**config.mk**
```make
export PLATFORM = ihp-sg13g2
export DESIGN_NAME = sat_event_counter
export DESIGN_NICKNAME = d
export VERILOG_FILES = /design/src/rtl/sat_event_counter.sv
export SDC_FILE = /design/constraint.sdc
export NUM_CORES = 1
export LEC_CHECK = 0
export BUFFER_PORTS_ARGS = -buffer_cell sg13g2_buf_2
export CELL_PAD_IN_SITES_DETAIL_PLACEMENT = 0
export CELL_PAD_IN_SITES_GLOBAL_PLACEMENT = 1
export CORE_MARGIN = 20
export CORE_UTILIZATION = 40
export DETAILED_ROUTE_END_ITERATION = 7
export PLACE_DENSITY = 0.84
export SYNTH_ARGS = -nofsm -noshare
export SYNTH_HDL_FRONTEND = slang
export SYNTH_SLANG_ARGS = --single-unit
```
**constraint.sdc**
```tcl
create_clock -name clk -period 1.31 [get_ports clk]
set_clock_uncertainty 0.2 [all_clocks]
set_input_delay 0.262 -clock clk [delete_from_list [all_inputs] [get_ports clk]]
set_output_delay 0.262 -clock clk [all_outputs]
set_load 0.1 [all_outputs]
```
**src/rtl/sat_event_counter.sv**
```systemverilog
// rtl/sat_event_counter.sv - per-channel synchronized event counters with saturate/wrap and sticky overflow
module sat_event_counter #(
  parameter int NCH         = 4,
  parameter int WIDTH       = 2,
  parameter int MAX         = 2**WIDTH-1,
  parameter int SYNC_STAGES = 2,
  localparam int SELW       = (NCH > 1) ? $clog2(NCH) : 1
) (
  input  logic                 clk,
  input  logic                 rst,
  input  logic [NCH-1:0]       trig,
  input  logic                 en,
  input  logic [NCH-1:0]       clr,
  input  logic                 mode,
  input  logic [SELW-1:0]      sel,
  output logic [NCH*WIDTH-1:0] counts,
  output logic [WIDTH-1:0]     count_out,
  output logic [NCH-1:0]       sat,
  output logic [NCH-1:0]       ovf,
  output logic                 any_ovf
);

  localparam logic [WIDTH-1:0] MAX_W = WIDTH'(MAX);

  logic [SYNC_STAGES-1:0] r_sync [NCH];
  logic [NCH-1:0]         r_prev;
  logic [WIDTH-1:0]       r_cnt  [NCH];
  logic [NCH-1:0]         r_ovf;
  logic [NCH-1:0]         w_last;
  logic [NCH-1:0]         w_event;
  logic [WIDTH-1:0]       w_count_out;

  // Flops reset to 1 so a trig already high when rst releases is not seen as a rising edge.
  always_ff @(posedge clk or posedge rst) begin
    if (rst) begin
      for (int i = 0; i < NCH; i++) begin
        r_sync[i] <= '1;
      end
      r_prev <= '1;
    end else begin
      for (int i = 0; i < NCH; i++) begin
        r_sync[i] <= {r_sync[i][SYNC_STAGES-2:0], trig[i]};
      end
      r_prev <= w_last;
    end
  end

  always_comb begin
    w_last = '0;
    for (int i = 0; i < NCH; i++) begin
      w_last[i] = r_sync[i][SYNC_STAGES-1];
    end
  end

  assign w_event = w_last & ~r_prev;

  // Clear wins over a same-cycle event; events while disabled are simply dropped.
  always_ff @(posedge clk or posedge rst) begin
    if (rst) begin
      for (int i = 0; i < NCH; i++) begin
        r_cnt[i] <= '0;
      end
      r_ovf <= '0;
    end else begin
      for (int i = 0; i < NCH; i++) begin
        if (clr[i]) begin
          r_cnt[i] <= '0;
          r_ovf[i] <= 1'b0;
        end else if (en && w_event[i]) begin
          if (r_cnt[i] == MAX_W) begin
            r_ovf[i] <= 1'b1;
            if (mode) begin
              r_cnt[i] <= '0;
            end
          end else begin
            r_cnt[i] <= r_cnt[i] + WIDTH'(1);
          end
        end
      end
    end
  end

  always_comb begin
    counts = '0;
    sat    = '0;
    for (int i = 0; i < NCH; i++) begin
      counts[i*WIDTH +: WIDTH] = r_cnt[i];
      sat[i]                   = (r_cnt[i] == MAX_W);
    end
  end

  // Select values with no matching channel fall through to 0.
  always_comb begin
    w_count_out = '0;
    for (int i = 0; i < NCH; i++) begin
      if (sel == SELW'(i)) begin
        w_count_out = r_cnt[i];
      end
    end
  end

  assign count_out = w_count_out;
  assign ovf       = r_ovf;
  assign any_ovf   = |r_ovf;

endmodule

```
==> summary.txt, run 1 <==
H-tree lvl count: 2
Gate Count Post-Synth: 89
Max-cap violation count: 0
Fin crit share: 0.953
Longest Clk Path Bufs: 2
Final Non-Filler Cells: 140
Clk slew on worst S/H paths: 70 ps
Gpl congestion: 0.487
HP Start: r_sync[4]$_DFF_PP1_
Worst hold path endpoint: r_sync[5]$_DFF_PP1_
Sequential cell area fraction in the yosys report: 0.646
R2r setup slk: 320 ps
Fraction of the mapped netlist area in compound gates: 0.0499
Area occupied by multi-input gates: 568 um2
RR Startpoint: r_sync[7]$_DFF_PP1_
Worst-Margin Slew: 220 ps
PwrDens: 579 nW/um2
Register area: 1200 um2
Layout net count: 153
First-iteration detailed-routing DRC count: 32
Critical-path maximum fanout: 4
Crit path DAT: 790 ps
GRT Total Usage: 0.0436
Final hold vios: 0
Worst R2R Path Depth: 3
Height of the chip: 107 um
Root Driver: buf_2
Crit path required time: 850 ps
Maximum clock rate: 801 MHz
CTS tree: built
Area grow syn2layout: 31.7%
HPWL Detailed: 2690 um
Distinct cells, synth: 19
Metal2 WL: 1850 um
Clock buffer count from CTS: 5
Top_reg_cell synth: dfrbpq_1
# clock sinks: 24
Starting density of the core: 0.421
Hold WS: 2.94 ps
Combinational family with the most area after synthesis: simple AND/OR/NAND/NOR gates
Initial antenna violation count: 0
Metal4 WL: 22 um
Vias in the first global route: 793
Reg2reg end: counts[1]$_DFFE_PP0P_
Design Area, Final: 2400 um2
Pins over their fanout limit: 0
Simple-Gate Fraction of Synth Area: 0.200
First-pass GRT wire length: 5260 um
Largest net degree at the start of global routing: 9
1st-pass router iterations: 4
Total Die Area: 11500 um2
Setup ws final: 61.3 ps
Status: completed
Io pins: 33
Critical path class: reg -> out
Hold Path Class: reg -> reg
Synth top area cells: dfrbpq_1 65%, a21oi_1 4.5%, inv_1 4.2%
Routed vias: 764
Worst skew pair latency: 200 ps
Startpoint types: register
IR drop worst, VDD: 3.98 mV
Post-synth top area share: 0.646
Share of post-route cells with drive strength above 1: 0.393
Post-DP Area: 2180 um2
GR Overflow Total: 0
Syn. warnings: 1
Core area: 4320 um2
DRC errors left: 0
Synthesized area per cell: 20.4 um2
Seq cells post-synth: 24
Worst Hold Path Cells: 0
Slew Viols, Final: 0
Setup WS pre-CTS: 73.9 ps
Fill count: 244
Diode count: 0
Synth Cell Area: 1820 um2
Worst setup EP type: output port
Final ANT Viol Nets: 0
Cells after DPL: 124
Max transition margin: 0.912
Buffer count from post-CTS setup fixing: 0
Die width: 107 um
Endpoints failing setup: 0
Syn_nets: 103
Well Taps: 0
DRT Wirelength: 3450 um
Most common cell in the netlist: dfrbpq_1
Largest area contributor in the netlist: dfrbpq_1
Xor-xnor portion of the synthesized cell area: 0
DR WL/cell: 24.7 um
Routed length on Metal3: 1590 um
Top cells by instance count after synthesis: 24 x dfrbpq_1, 14 x inv_1, 9 x a21oi_1
Leakage: 134 nW
Rows: 17
Multiplexer area fraction after synthesis: 0.0618
Vias per cell: 5.46
Minimum clock period: 1250 ps
PortBufs: 32
-- kinds of logic after synthesis --
| family | Yosys count |
|---|---|
| and+or+nand+nor | 37 |
| DFF | 24 |
| muxes | 4 |
| buffers and inverters | 14 |
| AOI/OAI and AO/OA | 10 |
-- where the power goes --
group	switching [W]	internal [W]
Sequential	0.00000935	0.00100
Clock	0.000152	0.000102
Combinational	0.0000710	0.0000528
Total	0.000232	0.00115
-- metrics by stage --
| stage | total power, W | setup TNS, ps | util |
|---|---|---|---|
| global route | 0.00143 | -4.37 | 0.555 |
| global placement | 0.00113 | 0 | 0.505 |
| detailed placement | 0.00114 | 0 | 0.505 |
| floorplan | 0.00109 | -364 | - |
| finish | 0.00139 | 0 | 0.555 |
| CTS | 0.00139 | 0 | 0.551 |
-- final cells by class --
type / count / share of cell area
flip-flops and latches: 24 / 0.500
multi-input cells: 51 / 0.237
repair buffers: 43 / 0.201
inverters: 14 / 0.0341
clock buffers: 8 / 0.0280
-- worst max-delay path by stage --
stage                               start           end  slack, ps  depth (start not counted)
finish              counts[6]$_DFFE_PP0P_  count_out[0]         60                          2
global route        counts[2]$_DFFE_PP0P_  count_out[0]         -4                          2
CTS                 counts[5]$_DFFE_PP0P_  count_out[1]         10                          2
detailed placement                 sel[0]  count_out[0]         70                          3
global placement                   sel[0]  count_out[1]         90                          3
floorplan              ovf[3]$_DFFE_PP0P_       any_ovf       -360                          2
-- cell usage in the layout (no fill, tap or decap), types with 6 or more instances in the layout --
master	count
inv_1	11
dlygate4sd3_1	8
dfrbpq_2	12
nor3_1	7
and2_1	7
dfrbpq_1	12
buf_2	34
a21oi_1	9
nor2b_1	6
-- worst max-delay path: stages (launching register included) --
cell and delay (ps):
dfrbpq_2 220, mux4_1 180, buf_4 170
-- state kept, by name, indices dropped and copies added, names as in the netlist --
signal  flops
ovf         4
r_prev      4
counts      8
r_sync      8
-- layer usage --
layer | track usage | part of all wire | up-vias
Metal5 | 0 | 0 | -
Metal4 | 0 | 0.0064 | 0
Metal3 | 0.0699 | 0.46 | 10
Metal2 | 0.109 | 0.53 | 336
Metal1 | - | - | 418
-- repair_timing --
item,in CTS,in global routing
endpoints found under the setup margin,0,3
gates resized for setup,0,3
hold buffers,8,0
hold endpoints to repair,12,0
Power figures use the tool's default switching activity.
==> run 2: changes to the inputs <==
==> constraint.sdc (replaced) <==
create_clock -name clk -period 1.31 [get_ports clk]
set_clock_uncertainty 0.2 [all_clocks]
set_input_delay 0.131 -clock clk [delete_from_list [all_inputs] [get_ports clk]]
set_output_delay 0.131 -clock clk [all_outputs]
set_load 0.1 [all_outputs]
==> run 2 against run 1 <==
Effect of this change: maximum frequency is 9.2% higher; via count is 0.13% lower; count of clock-buffer cells in the layout stayed put; first-iteration DRC count is 47% lower; die area stayed put; non-clock buffer count stayed put.
==> summary.txt, run 2 (same netlist as run 1, synthesis figures left out) <==
Status: completed
Net Switching: 0.000226 W (-2.6%)
CTS tree: built
First-pass GRT wire length: 5230 um (-0.42%)
Cells after DPL: 124 (unchanged)
IR drop worst, VDD: 4.95 mV (+24%)
DRC errors left: 0 (unchanged)
Unrepaired setup endpoints after global routing: no
PwrDens: 582 nW/um2 (+0.59%)
Gpl congestion: 0.489 (+0.27%)
1st-pass router iterations: 4 (unchanged)
Slowest stage delay, CP: 220 ps (about the same)
First-iteration detailed-routing DRC count: 17 (-47%)
Final ANT Viol Nets: 0 (unchanged)
Critical-path maximum fanout: 6 (+2)
Max-cap violation count: 0 (unchanged)
Metal2 WL: 1750 um (-5.0%)
Worst-Margin Slew: 220 ps (+0.369 ps)
DR WL/cell: 24.0 um (-2.7%)
Critical path class: reg -> out
Height of the chip: 107 um (unchanged)
Longest Clk Path Bufs: 2 (unchanged)
Minimum clock period: 1140 ps (-105 ps)
Maximum clock rate: 874 MHz (+9.2%)
Largest net degree at the start of global routing: 9 (unchanged)
Most common cell after layout, fill and taps aside: buf_2
PortBufs: 32 (unchanged)
Cell chain of the critical path: mux4_1, buf_2
Total Die Area: 11500 um2 (unchanged)
Fill count: 240 (-1.6%)
Die width: 107 um (unchanged)
Final hold vios: 0 (unchanged)
Pint: 0.00115 W (-0.32%)
Root Driver: buf_2
Vias in the first global route: 824 (+3.9%)
Startpoint types: register
Final Core Density: 0.548 (-0.00714)
Area grow syn2layout: 30.0%
Hold Path Class: reg -> reg
Starting density of the core: 0.421 (unchanged)
GRT Total Usage: 0.0436 (unchanged)
Clk slew on worst S/H paths: 70 ps (about the same)
Io pins: 33 (unchanged)
GR Overflow Total: 0 (unchanged)
Core area: 4320 um2 (unchanged)
Fin crit share: 0.873 (-0.0802)
Clock share of power: 0.181 (-0.002)
H-tree lvl count: 2 (unchanged)
Initial antenna violation count: 0 (unchanged)
Clock buffer count from CTS: 5 (unchanged)
Hold WS: 2.11 ps (-0.834 ps)
Pins over their fanout limit: 0 (unchanged)
HPWL Detailed: 2610 um (-3.0%)
Max transition margin: 0.912 (about the same)
Critical path's slowest cell: dfrbpq_2
Worst skew pair latency: 200 ps (about the same)
Leakage: 136 nW (+1.4%)
Share of post-route cells with drive strength above 1: 0.414 (+0.0214)
Worst setup EP type: output port
Final Non-Filler Cells: 140 (unchanged)
Metal4 WL: 5 um (-77%)
Crit path required time: 980 ps (+130 ps)
Well Taps: 0 (unchanged)
# clock sinks: 24 (unchanged)
Endpoints failing setup: 0 (unchanged)
Layout net count: 153 (unchanged)
Routed vias: 763 (-0.13%)
Routed length on Metal3: 1600 um (+1.1%)
Rows: 17 (unchanged)
Slew Viols, Final: 0 (unchanged)
Commonest non-fill, non-tap cells in the layout: 39 x buf_2, 12 x dfrbpq_2, 12 x dfrbpq_1
Vias per cell: 5.45 (-0.13%)
Buffer count from post-CTS setup fixing: 0 (unchanged)
Seq pwr share: 0.733 (+0.005)
Combinational power share: 0.086 (-0.003)
Diode count: 0 (unchanged)
Switch share: 0.164 (-0.00323)
DRT Wirelength: 3360 um (-2.7%)
Crit path DAT: 810 ps (+20 ps)
run 2: changes by cell type in the layout (fill, tap and decap cells not counted):
cell,before,now
and2_2,0,3
buf_8,1,0
buf_4,4,0
and2_1,7,4
buf_2,34,39
run 2: worst paths after layout:
| kind | from | to | slack (ps) | cells after the start |
|---|---|---|---|---|
| setup / recovery | counts[7]$_DFFE_PP0P_ | count_out[1] | 170 | 2 |
| hold / removal | r_sync[2]$_DFF_PP1_ | r_sync[3]$_DFF_PP1_ | 2 | 0 |
| setup reg to reg | r_sync[1]$_DFF_PP1_ | counts[7]$_DFFE_PP0P_ | 350 | 3 |
| hold reg to reg | r_sync[2]$_DFF_PP1_ | r_sync[3]$_DFF_PP1_ | 2 | 0 |
| max in group asynchronous | rst | ovf[3]$_DFFE_PP0P_ | 620 | 3 |
| min in group asynchronous | rst | r_prev[2]$_DFF_PP1_ | 80 | 2 |
run 2: layout make-up:
| cell class | count | area (um2) | share of cell area |
|---|---|---|---|
| Timing Repair Buffer | 43 | 446 | 0.189 |
| Clock buffer | 8 | 67.1 | 0.0284 |
| Inverter | 14 | 81.6 | 0.0345 |
| Sequential cell | 24 | 1200 | 0.506 |
| Multi-Input combinational cell | 51 | 573 | 0.242 |
run 2: stage by stage:
stage | worst slack (ps) | area (um2) | setup TNS, ps | total power (W)
6_report | 166 | 2370 | 0 | 0.00138
5_1_grt | 95.1 | 2370 | 0 | 0.00142
4_1_cts | 155 | 2370 | 0 | 0.00139
3_5_place_dp | 320 | 2170 | 0 | 0.00113
3_3_place_gp | 335 | 2170 | 0 | 0.00113
2_1_floorplan | -233 | 1850 | -233 | 0.00109
run 2: routing by layer:
layer   track usage  part of all wire
Metal5            0                 0
Metal4            0            0.0015
Metal3       0.0732              0.48
Metal2        0.105              0.52
run 2: power by group through the flow:
stage,clock [W],sequential (W),combinational [W]
2_1_floorplan,0,0.00105,0.0000428
3_3_place_gp,0,0.00103,0.000103
3_5_place_dp,0,0.00103,0.000104
4_1_cts,0.000260,0.00101,0.000119
5_1_grt,0.000290,0.00101,0.000125
6_report,0.000249,0.00101,0.000119
run 2: critical path: cells and delay by family, from the launching register on:
family                 cells  cell delay (ps)
multiplexers               1              190
buffers and inverters      1              200
flip-flops                 1              220
run 2: timing repair:
item                                   CTS  global route
gates resized for setup                  0             0
endpoints found under the hold margin   16             0
hold buffers                             8             0
==> run 3: changes to the inputs <==
HOLD_SLACK_MARGIN = 0.05   (was unset)
==> run 3 against run 2 <==
Effect of this change: die area unchanged; wire length up 6.9%; critical path depth up 2; power up 1.9%; first-iteration DRC count up 41%; sequential power about the same; via count up 4.8%; count of clock-buffer cells in the layout unchanged; sequential cell count unchanged; sequential share of layout area down 4.3 points; non-clock buffer count up 14; register-to-register slack worse by 210 ps; critical path type is now reg -> reg; largest power group unchanged.
==> summary.txt, run 3 (same netlist as run 1, synthesis figures left out) <==
Vias in the first global route: 872 (+5.8%)
Slew Viols, Final: 0 (unchanged)
Layout net count: 167 (+9.2%)
Crit path DAT: 1070 ps (+260 ps)
Starting density of the core: 0.421 (unchanged)
Final hold vios: 0 (unchanged)
Total Die Area: 11500 um2 (unchanged)
Slowest stage delay, CP: 370 ps (+150 ps)
Fin crit share: 0.896 (+0.0232)
Most common cell after layout, fill and taps aside: buf_2
GR Overflow Total: 0 (unchanged)
Critical path's slowest cell: dlygate4sd3_1
DRT Wirelength: 3600 um (+6.9%)
Clk slew on worst S/H paths: 70 ps (about the same)
HP Start: en
Fill count: 236 (-1.7%)
Final ANT Viol Nets: 0 (unchanged)
PortBufs: 32 (unchanged)
Well Taps: 0 (unchanged)
Height of the chip: 107 um (unchanged)
First-iteration detailed-routing DRC count: 24 (+7)
Unrepaired setup endpoints after global routing: no
Worst-Margin Slew: 221 ps (+0.387 ps)
Root Driver: buf_2
Worst setup startpoint: r_sync[5]$_DFF_PP1_
# clock sinks: 24 (unchanged)
Clock buffer count from CTS: 5 (unchanged)
IR drop worst, VDD: 4.97 mV (+0.43%)
Vias per cell: 5.19 (-4.7%)
Worst setup EP type: register
Worst skew pair latency: 200 ps (about the same)
Crit path required time: 1200 ps (+220 ps)
DRC errors left: 0 (unchanged)
Status: completed
Core area: 4320 um2 (unchanged)
First-pass GRT wire length: 5590 um (+6.9%)
Startpoint types: register
Maximum clock rate: 852 MHz (-2.6%)
H-tree lvl count: 2 (unchanged)
PwrDens: 542 nW/um2 (-6.8%)
1st-pass router iterations: 4 (unchanged)
Pins over their fanout limit: 0 (unchanged)
Minimum clock period: 1170 ps (+30.4 ps)
Area occupied by multi-input gates: 573 um2 (unchanged)
CTS tree: built
Final Non-Filler Cells: 154 (+10%)
Hold WS: 45.8 ps (+43.7 ps)
Cell chain of the critical path: nor2b_2, and4_1, nor3_1, dlygate4sd3_1
Io pins: 33 (unchanged)
GRT Total Usage: 0.0460 (+0.00243)
Leakage: 126 nW (-7.7%)
Rows: 17 (unchanged)
Critical path class: reg -> reg
Design Area, Final: 2590 um2 (+9.4%)
Max transition margin: 0.912 (about the same)
Max-cap violation count: 0 (unchanged)
Hold Path Class: in -> reg
Commonest non-fill, non-tap cells in the layout: 39 x buf_2, 21 x dlygate4sd3_1, 13 x dfrbpq_2
Routed vias: 800 (+4.8%)
RR Startpoint: r_sync[5]$_DFF_PP1_
DR WL/cell: 23.3 um (-2.8%)
Endpoints failing setup: 0 (unchanged)
Critical-path maximum fanout: 5 (-1)
Diode count: 0 (unchanged)
Die width: 107 um (unchanged)
Largest net degree at the start of global routing: 9 (unchanged)
Area grow syn2layout: 42.2%
Register area: 1200 um2 (+0.15%)
HPWL Detailed: 2610 um (unchanged)
Longest Clk Path Bufs: 2 (unchanged)
Initial antenna violation count: 0 (unchanged)
Cells after DPL: 124 (unchanged)
Post-DP Area: 2170 um2 (unchanged)
Share of post-route cells with drive strength above 1: 0.383 (-0.0312)
Gpl congestion: 0.489 (unchanged)
run 3: worst paths after layout:
check                                        end  slack [ps]  cells after the start
min in group asynchronous    r_prev[2]$_DFF_PP1_          70                      2
setup / recovery           counts[2]$_DFFE_PP0P_         140                      4
setup reg to reg           counts[2]$_DFFE_PP0P_         140                      4
hold / removal             counts[6]$_DFFE_PP0P_          50                      4
max in group asynchronous  counts[4]$_DFFE_PP0P_         630                      3
hold reg to reg               ovf[2]$_DFFE_PP0P_         110                      2
run 3: per-stage QoR:
stage / worst slack (ps) / power (W) / TNS (ps) / util
2_1_floorplan: -233 / 0.00109 / -233 / -
3_3_place_gp: 335 / 0.00113 / 0 / 0.502
3_5_place_dp: 320 / 0.00113 / 0 / 0.502
4_1_cts: 45.9 / 0.00141 / 0 / 0.597
5_1_grt: 86.1 / 0.00145 / 0 / 0.599
6_report: 136 / 0.00140 / 0 / 0.599
run 3: power by group:
part	total [W]	internal, W	switching [W]
clock network	0.000250	0.000102	0.000148
registers	0.00101	0.00100	0.00000959
logic	0.000143	0.0000699	0.0000729
run 3: area by class of cell:
type	count	share of cell area
timing repair buffer	57	0.257
inverter	14	0.0316
clock buffer	8	0.0259
multi-input combinational	51	0.222
sequential	24	0.464
run 3: critical path, delay by kind of cell (launching register included):
kind                   cells  cell delay [ps]
buffers and inverters      1              370
flip-flops                 1              200
AND/OR/NAND/NOR            3              300
run 3: repair_timing:
action                                  in CTS  in global routing
gates resized for setup                      0                  1
hold buffers                                21                  1
endpoints found under the setup margin       0                  1
setup buffers                                0                  1
hold endpoints to repair                    24                  1
run 3: per-layer routing:
layer   wire length, um  up-vias  GRT usage
Metal4                4        0          0
Metal3             1650        2     0.0754
Metal5                0        -          0
Metal2             1940      353      0.113
Metal1                -      445          -
